$ cat src/rtl/systolic_fp_pkg.sv
// Shared types and constants for the systolic array FP drain path.
// The BF16_SATURATE_EN macro (used by fp32_to_bf16_rne) selects saturation
// instead of overflow-to-Inf for finite values that round past max finite.
package systolic_fp_pkg;

  typedef logic [31:0] fp32_t;
  typedef logic [15:0] bf16_t;

  // Magnitude encodings (sign bit is prepended by the user).
  localparam logic [14:0] BF16_QNAN = 15'h7FC0;
  localparam logic [14:0] BF16_INF  = 15'h7F80;
  localparam logic [14:0] BF16_MAXF = 15'h7F7F;
  localparam logic [31:0] RNE_BIAS  = 32'h7FFF;

  // Halfword packer state: EMPTY has no pending low half, HALF holds one.
  typedef enum logic [0:0] {
    PK_EMPTY = 1'b0,
    PK_HALF  = 1'b1
  } pk_state_e;

  // True when the FP32 value encodes a NaN.
  function automatic logic fp32_is_nan(input fp32_t x);
    return (x[30:23] == 8'hFF) && (x[22:0] != 23'h0);
  endfunction

endpackage

$ cat src/rtl/fp32_to_bf16_rne.sv
// Combinational FP32 -> BF16 narrowing with fast round-to-nearest-even.
// NaN -> quiet NaN, zero/subnormal -> signed zero, Inf passes through.
// Macro BF16_SATURATE_EN: finite values rounding into exp 8'hFF give
// +/- max finite instead of +/- Inf.
module fp32_to_bf16_rne
  import systolic_fp_pkg::*;
(
  input  fp32_t x,
  output bf16_t y
);

  logic  sign_s;
  logic  [7:0] exp_s;
  bf16_t rnd_s;

  assign sign_s = x[31];
  assign exp_s  = x[30:23];
  // Bias of 0x7FFF plus the kept lsb rounds ties toward the even result.
  assign rnd_s  = bf16_t'((x + RNE_BIAS + {31'h0, x[16]}) >> 16);

  // Special-case selection in priority order, then rounded value.
  always_comb begin
    y = rnd_s;
    if (fp32_is_nan(x)) begin
      y = {sign_s, BF16_QNAN};
    end else if (exp_s == 8'h00) begin
      y = {sign_s, 15'h0000};
    end else if (exp_s == 8'hFF) begin
      y = {sign_s, BF16_INF};
    end else if (rnd_s[14:7] == 8'hFF) begin
`ifdef BF16_SATURATE_EN
      y = {sign_s, BF16_MAXF};
`else
      y = {sign_s, BF16_INF};
`endif
    end else begin
      y = rnd_s;
    end
  end

endmodule

$ cat src/rtl/fp32_to_bf16_packer.sv
// Streaming FP32 -> BF16 narrowing and two-per-word packer.
// Stage S1 holds one rounded element; the output register holds one word.
// Rounding behaviour on overflow follows the BF16_SATURATE_EN macro inside
// fp32_to_bf16_rne.
module fp32_to_bf16_packer
  import systolic_fp_pkg::*;
(
  input  logic        clk,
  input  logic        rst_n,
  input  logic        in_valid,
  output logic        in_ready,
  input  logic [31:0] in_data,
  input  logic        in_last,
  output logic        out_valid,
  input  logic        out_ready,
  output logic [31:0] out_data,
  output logic [1:0]  out_keep
);

  bf16_t       rne_y_s;
  logic        ready_en_r;
  logic        s1_valid_r;
  logic        s1_last_r;
  bf16_t       s1_data_r;
  bf16_t       low_r;
  pk_state_e   state_r;
  pk_state_e   state_nxt_s;
  logic        out_valid_r;
  logic [31:0] out_data_r;
  logic [1:0]  out_keep_r;
  logic        out_space_s;
  logic        s1_adv_s;
  logic        low_load_s;
  logic        word_load_s;
  logic [31:0] word_data_s;
  logic [1:0]  word_keep_s;
  logic        accept_s;

  fp32_to_bf16_rne u_rne (
    .x (in_data),
    .y (rne_y_s)
  );

  // Output register can take a word if empty or being drained this edge.
  assign out_space_s = !out_valid_r || out_ready;
  assign in_ready    = ready_en_r && (!s1_valid_r || s1_adv_s);
  assign accept_s    = in_valid && in_ready;

  assign out_valid = out_valid_r;
  assign out_data  = out_data_r;
  assign out_keep  = out_keep_r;

  // Hold in_ready low until the first edge after reset release.
  always_ff @(posedge clk or negedge rst_n) begin
    if (!rst_n) begin
      ready_en_r <= 1'b0;
    end else begin
      ready_en_r <= 1'b1;
    end
  end

  // S1: rounded element, its last flag and valid bit.
  always_ff @(posedge clk or negedge rst_n) begin
    if (!rst_n) begin
      s1_valid_r <= 1'b0;
      s1_last_r  <= 1'b0;
      s1_data_r  <= 16'h0000;
    end else if (accept_s) begin
      s1_valid_r <= 1'b1;
      s1_last_r  <= in_last;
      s1_data_r  <= rne_y_s;
    end else if (s1_adv_s) begin
      s1_valid_r <= 1'b0;
    end
  end

  // Packer state register.
  always_ff @(posedge clk or negedge rst_n) begin
    if (!rst_n) begin
      state_r <= PK_EMPTY;
    end else begin
      state_r <= state_nxt_s;
    end
  end

  // Packer next state, S1 advance and word formation.
  always_comb begin
    state_nxt_s = state_r;
    s1_adv_s    = 1'b0;
    low_load_s  = 1'b0;
    word_load_s = 1'b0;
    word_data_s = 32'h0000_0000;
    word_keep_s = 2'b00;
    case (state_r)
      PK_EMPTY: begin
        if (s1_valid_r && !s1_last_r) begin
          low_load_s  = 1'b1;
          s1_adv_s    = 1'b1;
          state_nxt_s = PK_HALF;
        end else if (s1_valid_r && s1_last_r && out_space_s) begin
          // Flush a lone element as a single-halfword word.
          word_load_s = 1'b1;
          word_data_s = {16'h0000, s1_data_r};
          word_keep_s = 2'b01;
          s1_adv_s    = 1'b1;
        end else begin
          state_nxt_s = PK_EMPTY;
        end
      end
      PK_HALF: begin
        if (s1_valid_r && out_space_s) begin
          // Completing element; in_last has no further effect here.
          word_load_s = 1'b1;
          word_data_s = {s1_data_r, low_r};
          word_keep_s = 2'b11;
          s1_adv_s    = 1'b1;
          state_nxt_s = PK_EMPTY;
        end else begin
          state_nxt_s = PK_HALF;
        end
      end
      default: begin
        state_nxt_s = PK_EMPTY;
      end
    endcase
  end

  // Pending low halfword while in HALF.
  always_ff @(posedge clk or negedge rst_n) begin
    if (!rst_n) begin
      low_r <= 16'h0000;
    end else if (low_load_s) begin
      low_r <= s1_data_r;
    end
  end

  // Output word register; contents hold steady while stalled.
  always_ff @(posedge clk or negedge rst_n) begin
    if (!rst_n) begin
      out_valid_r <= 1'b0;
      out_data_r  <= 32'h0000_0000;
      out_keep_r  <= 2'b00;
    end else if (word_load_s) begin
      out_valid_r <= 1'b1;
      out_data_r  <= word_data_s;
      out_keep_r  <= word_keep_s;
    end else if (out_ready) begin
      out_valid_r <= 1'b0;
    end
  end

endmodule

$ cat config.mk
export PLATFORM = ihp-sg13g2
export DESIGN_NAME = fp32_to_bf16_packer
export DESIGN_NICKNAME = d
export VERILOG_FILES = /design/src/rtl/systolic_fp_pkg.sv /design/src/rtl/fp32_to_bf16_rne.sv /design/src/rtl/fp32_to_bf16_packer.sv
export SDC_FILE = /design/constraint.sdc
export NUM_CORES = 1
export LEC_CHECK = 0
export ABC_CLOCK_PERIOD_IN_PS = 1200
export BUFFER_PORTS_ARGS = -buffer_cell sg13g2_buf_2
export CAP_MARGIN = 0
export CORE_ASPECT_RATIO = 0.5
export CORE_MARGIN = 20
export CORE_UTILIZATION = 49
export DETAILED_ROUTE_END_ITERATION = 7
export PLACE_DENSITY = 0.77
export SKIP_LAST_GASP = 1
export SLEW_MARGIN = 20
export SYNTH_ARGS = -nofsm -noshare
export SYNTH_HDL_FRONTEND = slang
export SYNTH_SLANG_ARGS = --single-unit
$ cat constraint.sdc
create_clock -name clk -period 1.2 [get_ports clk]
set_input_delay 0.24 -clock clk [delete_from_list [all_inputs] [get_ports clk]]
set_output_delay 0.24 -clock clk [all_outputs]
set_load 0.005 [all_outputs]
* Word-level counts from Yosys, hierarchy flattened
Index checks and enable logic that the tools add are counted.
** Storage, ports and cells
- Register bits after elaboration :: 71
- Bits in latches :: 0
- Bits in writable memories :: 0
- ROM bits :: 0
- Input port bits :: 37
- Output and inout bits :: 36
- Word-level logic and storage cells :: 56
- Memories kept :: 0
** Operators by class
- $add $sub $neg :: 2
- Multipliers :: 0
- Div/mod/pow operators :: 0
- $lt $le $gt $ge :: 0
- Equality and inequality tests :: 2
- Shift operators :: 0
- Multiplexer cells :: 26
- Bitwise operators :: 1
- Reductions and logical operators :: 16
** Operators with widths (count)
- 16-bit 2-to-1 mux :: 6
- 32-bit one-hot mux with 2 select lines :: 1
- 32-bit by 1-bit adder with 32-bit output :: 1
- 32-bit by 15-bit adder with 32-bit output (second input constant) :: 1
- 32-bit 2-to-1 mux :: 1
- 23-bit nonzero test :: 1
- 8-bit == test (second input constant) :: 2
- 1-bit 2-to-1 mux :: 13
- 8-bit zero test :: 1
- 1-bit logical AND :: 7
- 1-bit one-hot mux with 2 select lines :: 3
- 2-bit one-hot mux with 2 select lines :: 1
- 2-bit nonzero test :: 2
- 1-bit zero test :: 3
- 1-bit logical OR :: 2
- 2-bit 2-to-1 mux :: 1
- 1-bit NOT :: 1

* Longest topological paths before layout
Gate-level depths: netlist of the first run.
- Depth after elaboration :: 10
- Gate-level depth with buffers :: 7
- Gate-level depth less buffers :: 5

* Hierarchy
A second synthesis of the first run with hierarchy kept.
** Second synthesis, totals
- Cell total of the unflattened synthesis :: 289
- Area total of the unflattened synthesis :: 5806.7 µm²
** Modules (own cells, without submodules)
- fp32_to_bf16_packer :: times used 1, cells each 219, area each 5082.7 µm², sequential area each 3478.2 µm²
- fp32_to_bf16_rne :: times used 1, cells each 70, area each 723.9 µm², sequential area each 0.0 µm²

* Worst setup path after synthesis of the first run
Ideal clock, no wire load.
- Kind :: input port to flip-flop
- Start :: in in_data[15]
- End :: reg s1_data_r[0]
- Setup time :: 0.138 ns
- Arrival :: 1.057 ns
- Required time :: 1.062 ns
- Slack :: 0.005 ns
- Stages on the path :: 6
- Path buffers :: 1
- Cells stage by stage :: nand4_1 > nor3_2 > xor2_1 > a21o_1 > buf_4 > a221oi_1
** Between the ends
- Longest elaborated chain between the ends :: 7
- Elaborated cells on any way between the ends :: 9
- Classes of those cells :: add/sub (2); eq/ne (1); mux (4); reduce/logical (2)
** Ends and longest elaborated chain
- start, declared :: RTL line fp32_to_bf16_packer.sv:12 : input logic [31:0] in_data,
- 32-bit by 15-bit adder with 32-bit output :: RTL line fp32_to_bf16_rne.sv:19 : assign rnd_s = bf16_t'((x + RNE_BIAS + {31'h0, x[16]}) >> 16);
- 32-bit by 1-bit adder with 32-bit output :: RTL line fp32_to_bf16_rne.sv:19
- 8-bit == test :: RTL line fp32_to_bf16_rne.sv:30 : end else if (rnd_s[14:7] == 8'hFF) begin
- 16-bit 2-to-1 mux :: RTL line fp32_to_bf16_rne.sv:30
- 16-bit 2-to-1 mux :: RTL line fp32_to_bf16_rne.sv:28 : end else if (exp_s == 8'hFF) begin
- 16-bit 2-to-1 mux :: RTL line fp32_to_bf16_rne.sv:26 : end else if (exp_s == 8'h00) begin
- 16-bit 2-to-1 mux (*) :: RTL line fp32_to_bf16_rne.sv:24 : if (fp32_is_nan(x)) begin
- end signal, assigned :: RTL line fp32_to_bf16_packer.sv:71 : s1_data_r <= rne_y_s;
- end, declared :: RTL line fp32_to_bf16_packer.sv:24 : bf16_t s1_data_r;
Every way passes the cells marked *; elsewhere a longest branch is shown, timed or not.
A chain may end at the register's enable or synchronous reset.

* Worst setup path in the final report of the first run
- Start :: reg out_valid_r, in the netlist out_valid
- End :: out in_ready
** Between the ends
- Longest elaborated chain between the ends :: 8
- Elaborated cells on any way between the ends :: 10
- Classes of those cells :: mux (4); reduce/logical (6)
** Ends and longest elaborated chain
- start, declared :: RTL line fp32_to_bf16_packer.sv:28 : logic out_valid_r;
- start signal, assigned :: RTL line fp32_to_bf16_packer.sv:140 : out_valid_r <= 1'b0;
- start signal, assigned :: RTL line fp32_to_bf16_packer.sv:144 : out_valid_r <= 1'b1;
- start signal, assigned :: RTL line fp32_to_bf16_packer.sv:148 : out_valid_r <= 1'b0;
- 1-bit zero test (*) :: RTL line fp32_to_bf16_packer.sv:45 : assign out_space_s = !out_valid_r || out_ready;
- 1-bit logical OR (*) :: RTL line fp32_to_bf16_packer.sv:45
- 1-bit logical AND :: RTL line fp32_to_bf16_packer.sv:100 : end else if (s1_valid_r && s1_last_r && out_space_s) begin
- 1-bit 2-to-1 mux :: RTL line fp32_to_bf16_packer.sv:100
- 1-bit 2-to-1 mux :: RTL line fp32_to_bf16_packer.sv:96 : if (s1_valid_r && !s1_last_r) begin
- 1-bit one-hot mux with 2 select lines (*) :: RTL line fp32_to_bf16_packer.sv:94 : case (state_r)
- 1-bit logical OR (*) :: RTL line fp32_to_bf16_packer.sv:46 : assign in_ready = ready_en_r && (!s1_valid_r || s1_adv_s);
- 1-bit logical AND (*) :: RTL line fp32_to_bf16_packer.sv:46
- end, declared :: RTL line fp32_to_bf16_packer.sv:11 : output logic in_ready,
Marked as above.

==> results of run 1 <==
==> placed cells by master (no fill, tap or decap), types with 2 or more instances in the layout <==
| master | synthesis | layout |
|---|---|---|
| buf_2 | 0 | 84 |
| dfrbpq_1 | 71 | 70 |
| nand2_1 | 58 | 58 |
| buf_1 | 14 | 49 |
| a22oi_1 | 37 | 37 |
| inv_1 | 25 | 34 |
| buf_16 | 0 | 16 |
| o21ai_1 | 14 | 14 |
| mux2_1 | 14 | 14 |
| nor4_1 | 9 | 9 |
| xnor2_1 | 7 | 7 |
| and2_1 | 5 | 5 |
| nand2b_1 | 5 | 5 |
| nand4_1 | 5 | 5 |
| nor2_1 | 6 | 5 |
| xor2_1 | 5 | 5 |
| nand3_1 | 4 | 4 |
| a21oi_1 | 4 | 4 |
| nor3_1 | 3 | 3 |
| buf_4 | 1 | 3 |
| nor2_2 | 1 | 2 |
| nand3b_1 | 2 | 2 |
| and4_1 | 2 | 2 |
| nor3_2 | 2 | 2 |
| nor2b_1 | 2 | 2 |
| a21o_1 | 2 | 2 |
| buf_8 | 0 | 2 |
==> per-stage QoR <==
stage	cells	util, %	TNS [ns]
after detailed placement	424	61.8	-0.0827
final	451	69.2	0
after CTS	450	69.1	0
after global placement	424	61.8	-0.00741
after global routing	451	69.2	0
after floorplan	303	-	0
==> area by class of cell <==
cell class / count / area, um2 / area share (%)
timing repair buffer: 137 / 1180 / 15.7
inverter: 25 / 136 / 1.80
clock buffer: 17 / 749 / 9.90
clock inverter: 9 / 49.0 / 0.647
multi-input combinational: 191 / 1960 / 25.9
sequential: 71 / 3480 / 46.0
tie: 1 / 7.26 / 0.0959
==> synthesized netlist by cell type (2+ instances only) <==
library cell,count
inv_1,25
and2_1,5
nor2b_1,2
a21o_1,2
a22oi_1,37
nand3_1,4
dfrbpq_1,71
nand3b_1,2
buf_1,14
mux2_1,14
nand4_1,5
a21oi_1,4
nor2_1,6
and4_1,2
nand2b_1,5
xnor2_1,7
nor3_2,2
nor3_1,3
o21ai_1,14
nor4_1,9
nand2_1,58
xor2_1,5
==> metal layers <==
layer	up-vias	wire length, um
Metal1	1397	-
Metal2	1283	6530
Metal3	76	5370
Metal4	0	453
Metal5	-	0
==> power groups by stage <==
stage	clock (uW)	sequential, uW	combinational [uW]
global route	2920	4810	1460
finish	2800	4730	1310
detailed placement	0	4760	1300
global placement	0	4710	1250
floorplan	0	4660	579
CTS	2840	4740	1340
==> sequential cells by signal (all words and copies together) (netlist names) <==
register    flops
out_data       32
low_r          16
s1_data_r      16
out_keep        2
out_valid       1
ready_en_r      1
s1_last_r       1
s1_valid_r      1
state_r         1
==> worst paths after layout <==
check | start | endpoint | slack [ns] | cells after the start
setup / recovery | out_valid$_DFFE_PN0P_ | in_ready | 0.07 | 4
hold / removal | in_data[31] | s1_data_r[15]$_DFFE_PN0P_ | 0.14 | 2
setup reg to reg | out_valid$_DFFE_PN0P_ | out_data[9]$_DFFE_PN0P_ | 0.12 | 6
hold reg to reg | out_keep[0]$_DFFE_PN0P_ | out_keep[0]$_DFFE_PN0P_ | 0.28 | 1
max in group asynchronous | rst_n | out_data[26]$_DFFE_PN0P_ | 0.63 | 3
min in group asynchronous | rst_n | out_data[23]$_DFFE_PN0P_ | 0.20 | 1
==> what timing repair did <==
item / 4_1_cts / 5_1_grt
setup buffers: 0 / 1
endpoints found under the setup margin: 0 / 2
gates resized for setup: 0 / 3
==> kinds of logic after synthesis <==
family | count (synthesis)
xor gates and xnor gates | 12
buffers and inverters | 40
and+or+nand+nor | 107
AOI/OAI and AO/OA | 58
muxes | 14
DFF | 71
other | 1
==> run metrics, run 1 <==
Seq cells post-synth=71; Syn Nets=between 300 and 400; compound-gate portion of the synthesized area=between 10% and 20%; ys flop type=dfrbpq_1; CTS tree=done; period utilization=between 90% and 100%; largest family of logic cells by synthesized area=simple AND/OR/NAND/NOR gates; DR pass1 iterations=4; final hold slack=0.144 ns; VDD IR max=0.0122 V; RSZ-0062 raised after global routing=no; Psw=about 1800 uW; CTS H-Tree Depth=4; outcome=finished with violations; Metal3 Track Usage GR=about an eighth; Clock transition at path regs=0.03 ns; gr busiest metal=Metal2; Bufs and invs on worst path=1; final-layout fill cell count=between 400 and 500; combinational power share=about 15%; Clock Power Share=between 30% and 40%; Cell Pwr Density=around 1200 nW/um2; clk sinks=71; Switching Share=between 20 and 25%; cell area after synthesis=between 5000 and 6000 um2; Remaining DRCs=0; FMAX=about 880 MHz; grt Metal2 use=between 10% and 20%; Slew @ Worst Pin=0.209 ns; CP delay by family, top=simple AND/OR/NAND/NOR gates; Tmin final=around 1.1 ns; Worst EP required=0.96 ns; DRT antenna net count=0; via count=2,756; Seq pwr share=53.5%; Worst Slack Setup Final=just under 0.07 ns; Worst Skew=0.00814 ns; Critical Path Start Type=flip-flop; initial drt markers=177; Tot Pwr=8850 uW; Root Buffer=buf_8; grt Metal4 use=less than 1%; die height=116 um; library cells used by synthesis=29; Avg Synthesized Cell Area=approximately 19 um2; Max Slew Vio Count=0; post-route cell area=7570 um2; xor/xnor cell area share of the yosys netlist=~3.1%; largest net degree at the start of global routing=17; multiplexer share of the synthesized area=about 4.5%; first-pass GRT wire length=approximately 19,000 um; Worst Path Class, Setup=flip-flop to primary output; slew margin rel.=between 90% and 100%; CTS max path bufs=2; Max Cap Viol=0; Post-Place Cell Area=6750 um2; post-DR vias/cell=about 6.1; CP cell instances=nand3b_1 > or2_1 > and2_1 > buf_2; post-synthesis cell count=303; simple-gate share of the synthesized area=approximately 16%; Worst path slowest cell=dfrbpq_1; Tot GR Track Use=7.40%; post-synthesis sequential area ratio=61.1%; Final setup viols=0; Max FO, Critical Path=3; Tightest Hold Check Type=input port to flip-flop; initial cell density of the core=between 50% and 60%; pre-CTS setup slack=-0.0483 ns; P&R area growth vs syn=32.9%; share of the synthesized area in the top cell type=slightly above 60%; DP HPWL=~9500 um; chip width=between 150 and 200 um; number of global-route vias before repair=around 2.8k; CTS buffer count=17; Site Rows=19; Wirelength per Cell=approximately 27 um; P_leak=about 0.27 uW; synth warn=1; tapcell count=0; leading area contributor after synthesis=dfrbpq_1; I/O Buffers=72; Crit path arrival time=between 0.8 and 0.9 ns; latest clock arrival within the worst-skew pair=~0.29 ns; routed wire length=around 12,000 um; hold-fix buffers at CTS=0; core area=10,900 um2; GPL Wtd Cong=a little over 0.6; CP Capture Type=primary output; I/O pin cnt=between 70 and 80; proportion of layout cells with a drive suffix above 1=about 24%; total global routing overflow=0; ant diodes=0; top cells by area, synth=dfrbpq_1 (61%), nand2_1 (7.4%), a22oi_1 (7.1%); Pint=just over 7000 uW; Worst path max stage delay=roughly 0.2 ns; fin nets=roughly 480; die area=between 20,000 and 25,000 um2; failing checks=fanout limit; antenna violations before repair=0; max-fanout violation count=1; Final Hold Vio Count=0
(Power assumes the default switching activity.)
==> inputs of run 2 (changes only) <==
SETUP_SLACK_MARGIN = 0.3   (was default)
==> run 2 against run 1 <==
  * The flow still finishes with violations (fanout limit)
  * Largest cell class unchanged
  * Worst hold slack improved by 0.018 ns
  * Non-clock buffer count is 26 higher
  * Sequential power increased by 2%
  * Highest routed layer is now Metal5
  * Die area is the same
==> run metrics, run 2 (synthesis results as in run 1) <==
Worst path max stage delay=0.19 ns (about the same); CP Capture Type=flip-flop; CTS buffer count=17 (unchanged); Slew @ Worst Pin=0.205 ns (-0.00345 ns); Cell Pwr Density=1140 nW/um2 (-2.6%); Tmin final=1.20 ns (+0.0678 ns); total global routing overflow=0 (unchanged); GPL Wtd Cong=0.594 (-1.9%); clk sinks=71 (unchanged); Crit path arrival time=1.36 ns (+0.47 ns); I/O pin cnt=73 (unchanged); max-fanout violation count=1 (unchanged); Post-Place Cells=417 (-1.7%); VDD IR max=0.0157 V (+28%); RSZ-0062 raised after global routing=yes; Clock transition at path regs=0.03 ns (about the same); chip width=192 um (unchanged); CTS H-Tree Depth=4 (unchanged); I/O Buffers=72 (unchanged); core area=10,900 um2 (unchanged); CP delay by family, top=buffers and inverters; Tightest Hold Check Type=input port to flip-flop; combinational power share=18.4% (+3.6 points); most frequent cells in the layout=buf_2 (88), dfrbpq_1 (67), buf_1 (49); outcome=finished with violations; Max Cap Viol=0 (unchanged); proportion of layout cells with a drive suffix above 1=35.8% (+11 points); CP cell instances=buf_1 > nand2b_2 > buf_1 > buf_1 > buf_1 > buf_1 > buf_1 > buf_1 > buf_2 > buf_2 > buf_1 > nand2_1; final hold slack=0.162 ns (+0.0183 ns); initial cell density of the core=52.1% (unchanged); Max Slew Vio Count=0 (unchanged); Max FO, Critical Path=2 (-1); Worst Path Class, Setup=flip-flop to flip-flop; Site Rows=19 (unchanged); Final Hold Vio Count=0 (unchanged); multi-input logic area=2080 um2 (+6.2%); die height=116 um (unchanged); period utilization=99.9% (+5.6 points); Pint=7330 uW (+3.6%); antenna violations before repair=0 (unchanged); FF+latch area=3490 um2 (+0.16%); Critical Path Start Type=flip-flop; number of global-route vias before repair=3,038 (+9.1%); commonest non-fill, non-tap cell in the layout=buf_2; P&R area growth vs syn=45.3%; first-pass GRT wire length=21,500 um (+14%); tapcell count=0 (unchanged); Worst Skew=0.00776 ns (-0.000376 ns); DRT antenna net count=0 (unchanged); FMAX=834 MHz (-5.7%); Worst path slowest cell=dfrbpq_2; hold-fix buffers at CTS=0 (unchanged); TNS Setup=0 ns (unchanged); Non-Filler Instances=477 (+5.8%); DP HPWL=9360 um (-0.98%); fin util=75.7% (+6.5 points); ant diodes=0 (unchanged); Wirelength per Cell=31.9 um (+17%); CTS max path bufs=2 (unchanged); Tot GR Track Use=8.47% (+1.1 points); Final setup viols=0 (unchanged); die area=22,400 um2 (unchanged); failing checks=fanout limit; Bufs and invs on worst path=10 (+9); Largest register FFs=32 (unchanged); routed wire length=15,200 um (+23%); Clock Power Share=30.5% (-1.1 points); largest net degree at the start of global routing=17 (unchanged); CTS tree=done; Worst EP required=1.36 ns (+0.40 ns); P_leak=0.259 uW (-5.4%); initial drt markers=293 (+66%); Psw=2090 uW (+18%); via count=3,104 (+13%); Seq pwr share=51.1% (-2.4 points); cell repeated most along the worst path=buf_1; final-layout fill cell count=379 (-20%); DR pass1 iterations=4 (unchanged); Root Buffer=buf_8; Remaining DRCs=0 (unchanged); fin nets=507 (+5.4%); Switching Share=22.2% (+2.2 points); latest clock arrival within the worst-skew pair=0.29 ns (about the same); slew margin rel.=91.8% (+0.14 points); post-DR vias/cell=6.51 (+6.5%)
[run 2: cell types whose count changed in the layout (fill, tap and decap cells not counted), moves of 3 or more]
| cell | previous run | this run |
|---|---|---|
| dfrbpq_1 | 70 | 67 |
| buf_8 | 2 | 20 |
| dfrbpq_2 | 1 | 4 |
| nand2_2 | 0 | 23 |
| nand2_1 | 58 | 35 |
| buf_2 | 84 | 88 |
[run 2: final timing paths]
kind | start | to | slack (ns) | cells after the start
setup / recovery | out_valid$_DFFE_PN0P_ | out_valid$_DFFE_PN0P_ | 0.001 | 12
hold / removal | in_data[31] | s1_data_r[15]$_DFFE_PN0P_ | 0.16 | 2
setup reg to reg | out_valid$_DFFE_PN0P_ | out_valid$_DFFE_PN0P_ | 0.001 | 12
hold reg to reg | out_keep[0]$_DFFE_PN0P_ | out_keep[0]$_DFFE_PN0P_ | 0.28 | 1
max in group asynchronous | rst_n | out_data[22]$_DFFE_PN0P_ | 0.59 | 3
min in group asynchronous | rst_n | out_keep[1]$_DFFE_PN0P_ | 0.20 | 1
[run 2: metrics by stage]
stage          cell area, um2  total power [uW]  setup WS (ns)
4_1_cts                  8060              9210         0.0562
3_5_place_dp             6790              6160        -0.0634
6_report                 8270              9420        0.00136
5_1_grt                  8270              9760        -0.0457
3_3_place_gp             6790              6070       -0.00658
2_1_floorplan            5830              5370        0.00896
[run 2: routing by layer]
layer / part of all wire, % / global-route usage [%] / up-vias / wire (um)
Metal1: - / - / 1455 / -
Metal2: 50 / 21.3 / 1461 / 7620
Metal3: 42 / 13.1 / 180 / 6410
Metal4: 7.5 / 0.337 / 8 / 1150
Metal5: 0.30 / 0 / - / 46
[run 2: cell type report]
type / count / area share (%)
sequential: 71 / 42.1
multi-input combinational: 191 / 25.2
timing repair buffer: 163 / 21.3
clock buffer: 17 / 9.06
inverter: 25 / 1.64
clock inverter: 9 / 0.592
tie: 1 / 0.0877
[run 2: power groups by stage]
stage	Combinational (uW)	Clock (uW)	Sequential, uW
CTS	1580	2850	4780
global placement	1330	0	4730
finish	1730	2880	4810
floorplan	688	0	4690
detailed placement	1380	0	4780
global route	1900	3000	4860
[run 2: what timing repair did]
action                     in CTS  in global routing
cloned                          0                  0
setup endpoints to repair      68                 67
pin swaps                      19                 10
gates resized for setup        49                 21
hold endpoints to repair        0                  0
setup buffers                  23                 11
[run 2: worst reg2reg max path, delay by kind of cell, from the launching register on]
kind	cells	stage delay (ns)
and+or+nand+nor	2	0.12
DFF	1	0.19
buffers and inverters	10	0.74
==> inputs of run 3 (changes only) <==
PLACE_DENSITY = 0.76   (was 0.77)
SYNTH_HIERARCHICAL = 1   (was default)
==> run 3 against run 2 <==
  * The run still ends with fanout limit unresolved
  * Critical endpoint is now in_ready
  * Power shrank 0.32%
  * Core utilization shrank 0.15 points
  * Largest power group unchanged
  * Design area grew 0.75%
  * Largest cell class unchanged
  * Worst hold slack lost 0.011 ns
  * Final cell count shrank 5.5%
  * Clock-buffer cell count is the same
==> run metrics, run 3 <==
Worst path slowest cell=dfrbpq_1; fin nets=481 (-5.1%); Tot GR Track Use=7.96% (-0.51 points); top cells by area, synth=dfrbpq_1 (60%), mux2_1 (8.4%), a22oi_1 (6.0%); Root Buffer=buf_8; VDD IR max=0.0165 V (+5.4%); tapcell count=0 (unchanged); Final Hold Vio Count=0 (unchanged); CTS buffer count=17 (unchanged); ys flop type=dfrbpq_1; Worst Path Class, Setup=flip-flop to primary output; Worst path max stage delay=0.18 ns (about the same); grt Metal4 use=0.625% (+0.29 points); latest clock arrival within the worst-skew pair=0.29 ns (about the same); I/O pin cnt=73 (unchanged); Syn Nets=326 (-4.1%); final-layout fill cell count=392 (+3.4%); RSZ-0062 raised after global routing=yes; largest net degree at the start of global routing=17 (unchanged); core area=11,000 um2 (+0.95%); synth warn=4 (+3); period utilization=90.2% (-9.7 points); post-route cell area=8340 um2 (+0.75%); final hold slack=0.151 ns (-0.0112 ns); Worst EP required=0.96 ns (-0.40 ns); initial cell density of the core=52.6% (+0.55 points); cell area after synthesis=5810 um2 (+2.0%); chip width=194 um (+0.79%); failing checks=fanout limit; Tot Pwr=9390 uW (-0.32%); CTS tree=done; I/O Buffers=72 (unchanged); Seq cells post-synth=71 (unchanged); Crit path arrival time=0.84 ns (-0.52 ns); FMAX=924 MHz (+11%); post-synthesis sequential area ratio=59.9% (-1.2 points); proportion of layout cells with a drive suffix above 1=35.5% (-0.37 points); P_leak=0.263 uW (+1.7%); Max FO, Critical Path=3 (+1); Final setup viols=0 (unchanged); clk sinks=71 (unchanged); most frequent cells in the layout=buf_2 (87), dfrbpq_1 (68), inv_1 (44); Post-Place Cell Area=6710 um2 (-1.1%); pre-CTS setup slack=-0.0453 ns (+0.0181 ns); Remaining DRCs=0 (unchanged); Critical Path Start Type=flip-flop; Non-Filler Instances=451 (-5.5%); Tightest Hold Check Type=input port to flip-flop; Worst Skew=0.00723 ns (-0.000529 ns); die area=22,700 um2 (+1.5%); slew margin rel.=91.6% (-0.23 points); Metal3 Track Usage GR=11.0% (-2.1 points); Largest register FFs=32 (unchanged); Avg Synthesized Cell Area=20.1 um2 (+6.9%); CP Capture Type=primary output; post-synthesis cell count=289 (-4.6%); Reg2Reg Setup Slack=0.14 ns (+0.14 ns); ant diodes=0 (unchanged); via count=2,904 (-6.4%); Max Cap Viol=0 (unchanged); CP cell instances=nand2b_2 > nor3_2 > nor2b_1 > buf_2; leading area contributor after synthesis=dfrbpq_1; outcome=finished with violations; die height=117 um (+0.66%); hold-fix buffers at CTS=0 (unchanged); P&R area growth vs syn=43.5%; CTS H-Tree Depth=4 (unchanged); total global routing overflow=0 (unchanged); Wirelength per Cell=31.6 um (-1.0%); Site Rows=19 (unchanged); Post-Place Cells=394 (-5.5%); initial drt markers=150 (-49%); post-DR vias/cell=6.44 (-1.0%); Clock transition at path regs=0.03 ns (about the same); gr busiest metal=Metal2; grt Metal2 use=21.4% (+0.043 points); Slew @ Worst Pin=0.211 ns (+0.00582 ns); DR pass1 iterations=5 (+1); antenna violations before repair=0 (unchanged); Max Slew Vio Count=0 (unchanged); Worst Slack Setup Final=0.117 ns (+0.116 ns); DP HPWL=8730 um (-6.7%); most common cell in the netlist=dfrbpq_1; commonest non-fill, non-tap cell in the layout=buf_2; number of global-route vias before repair=2,890 (-4.9%); max-fanout violation count=1 (unchanged); GPL Wtd Cong=0.483 (-19%); DRT antenna net count=0 (unchanged); most frequent cells after synthesis=dfrbpq_1 (71), inv_1 (36), a22oi_1 (32), mux2_1 (27), o21ai_1 (21); library cells used by synthesis=31 (+6.9%); Cell Pwr Density=1130 nW/um2 (-1.1%); share of the synthesized area in the top cell type=59.9% (-1.2 points); Tmin final=1.08 ns (-0.116 ns); CTS max path bufs=2 (unchanged); routed wire length=14,200 um (-6.4%); first-pass GRT wire length=20,300 um (-5.2%)
[run 3: cell families after synthesis]
group	synth area share, %
flip-flops	59.9
AND/OR/NAND/NOR	10.4
AO/OA/AOI/OAI	10.5
buffers and inverters	6.03
multiplexers	10.8
XOR/XNOR	2.25
other	0.125
[run 3: repair_timing]
action / 4_1_cts / 5_1_grt
setup buffers: 24 / 7
pin swaps: 30 / 28
setup endpoints to repair: 63 / 71
resized for setup: 51 / 19
[run 3: critical path: cells and delay by family (launching register included)]
kind	cells	cell delay, ns
flops	1	0.18
simple gates	3	0.28
buf+inv	1	0.08
[run 3: layout make-up]
| cell class | count | area, um2 | area share [%] |
|---|---|---|---|
| clock buffer | 17 | 749 | 8.99 |
| multi-input combinational | 166 | 2010 | 24.1 |
| tie | 1 | 7.26 | 0.0871 |
| clock inverter | 9 | 49.0 | 0.588 |
| sequential | 71 | 3480 | 41.8 |
| timing repair buffer | 151 | 1840 | 22.0 |
| inverter | 36 | 198 | 2.37 |
[run 3: final timing paths]
path / startpoint / endpoint / cells after the start
worst max register to register: s1_last_r$_DFFE_PN0P_ / s1_data_r[1]$_DFFE_PN0P_ / 7
worst max-delay path: out_valid$_DFFE_PN0P_ / in_ready / 4
min in group asynchronous: rst_n / low_r[0]$_DFFE_PN0P_ / 1
worst min register to register: out_keep[0]$_DFFE_PN0P_ / out_keep[0]$_DFFE_PN0P_ / 1
worst min-delay path: in_data[31] / s1_data_r[15]$_DFFE_PN0P_ / 2
max in group asynchronous: rst_n / out_data[14]$_DFFE_PN0P_ / 3
[run 3: through the flow]
step	setup TNS (ns)	util, %
2_1_floorplan	0	-
3_3_place_gp	-0.148	60.9
3_5_place_dp	-0.270	60.9
4_1_cts	0	73.6
5_1_grt	0	75.6
6_report	0	75.6
[run 3: power by group]
| part | switching [uW] | total, uW | internal [uW] |
|---|---|---|---|
| Combinational | 726 | 1740 | 1010 |
| Clock | 852 | 2870 | 2010 |
| Sequential | 391 | 4790 | 4400 |
| Total | 1970 | 9390 | 7420 |
[run 3: layer usage]
layer,routed length (um),part of all wire (%)
Metal2,7800,55
Metal3,5370,38
Metal4,1070,7.5
Metal5,4,0.028
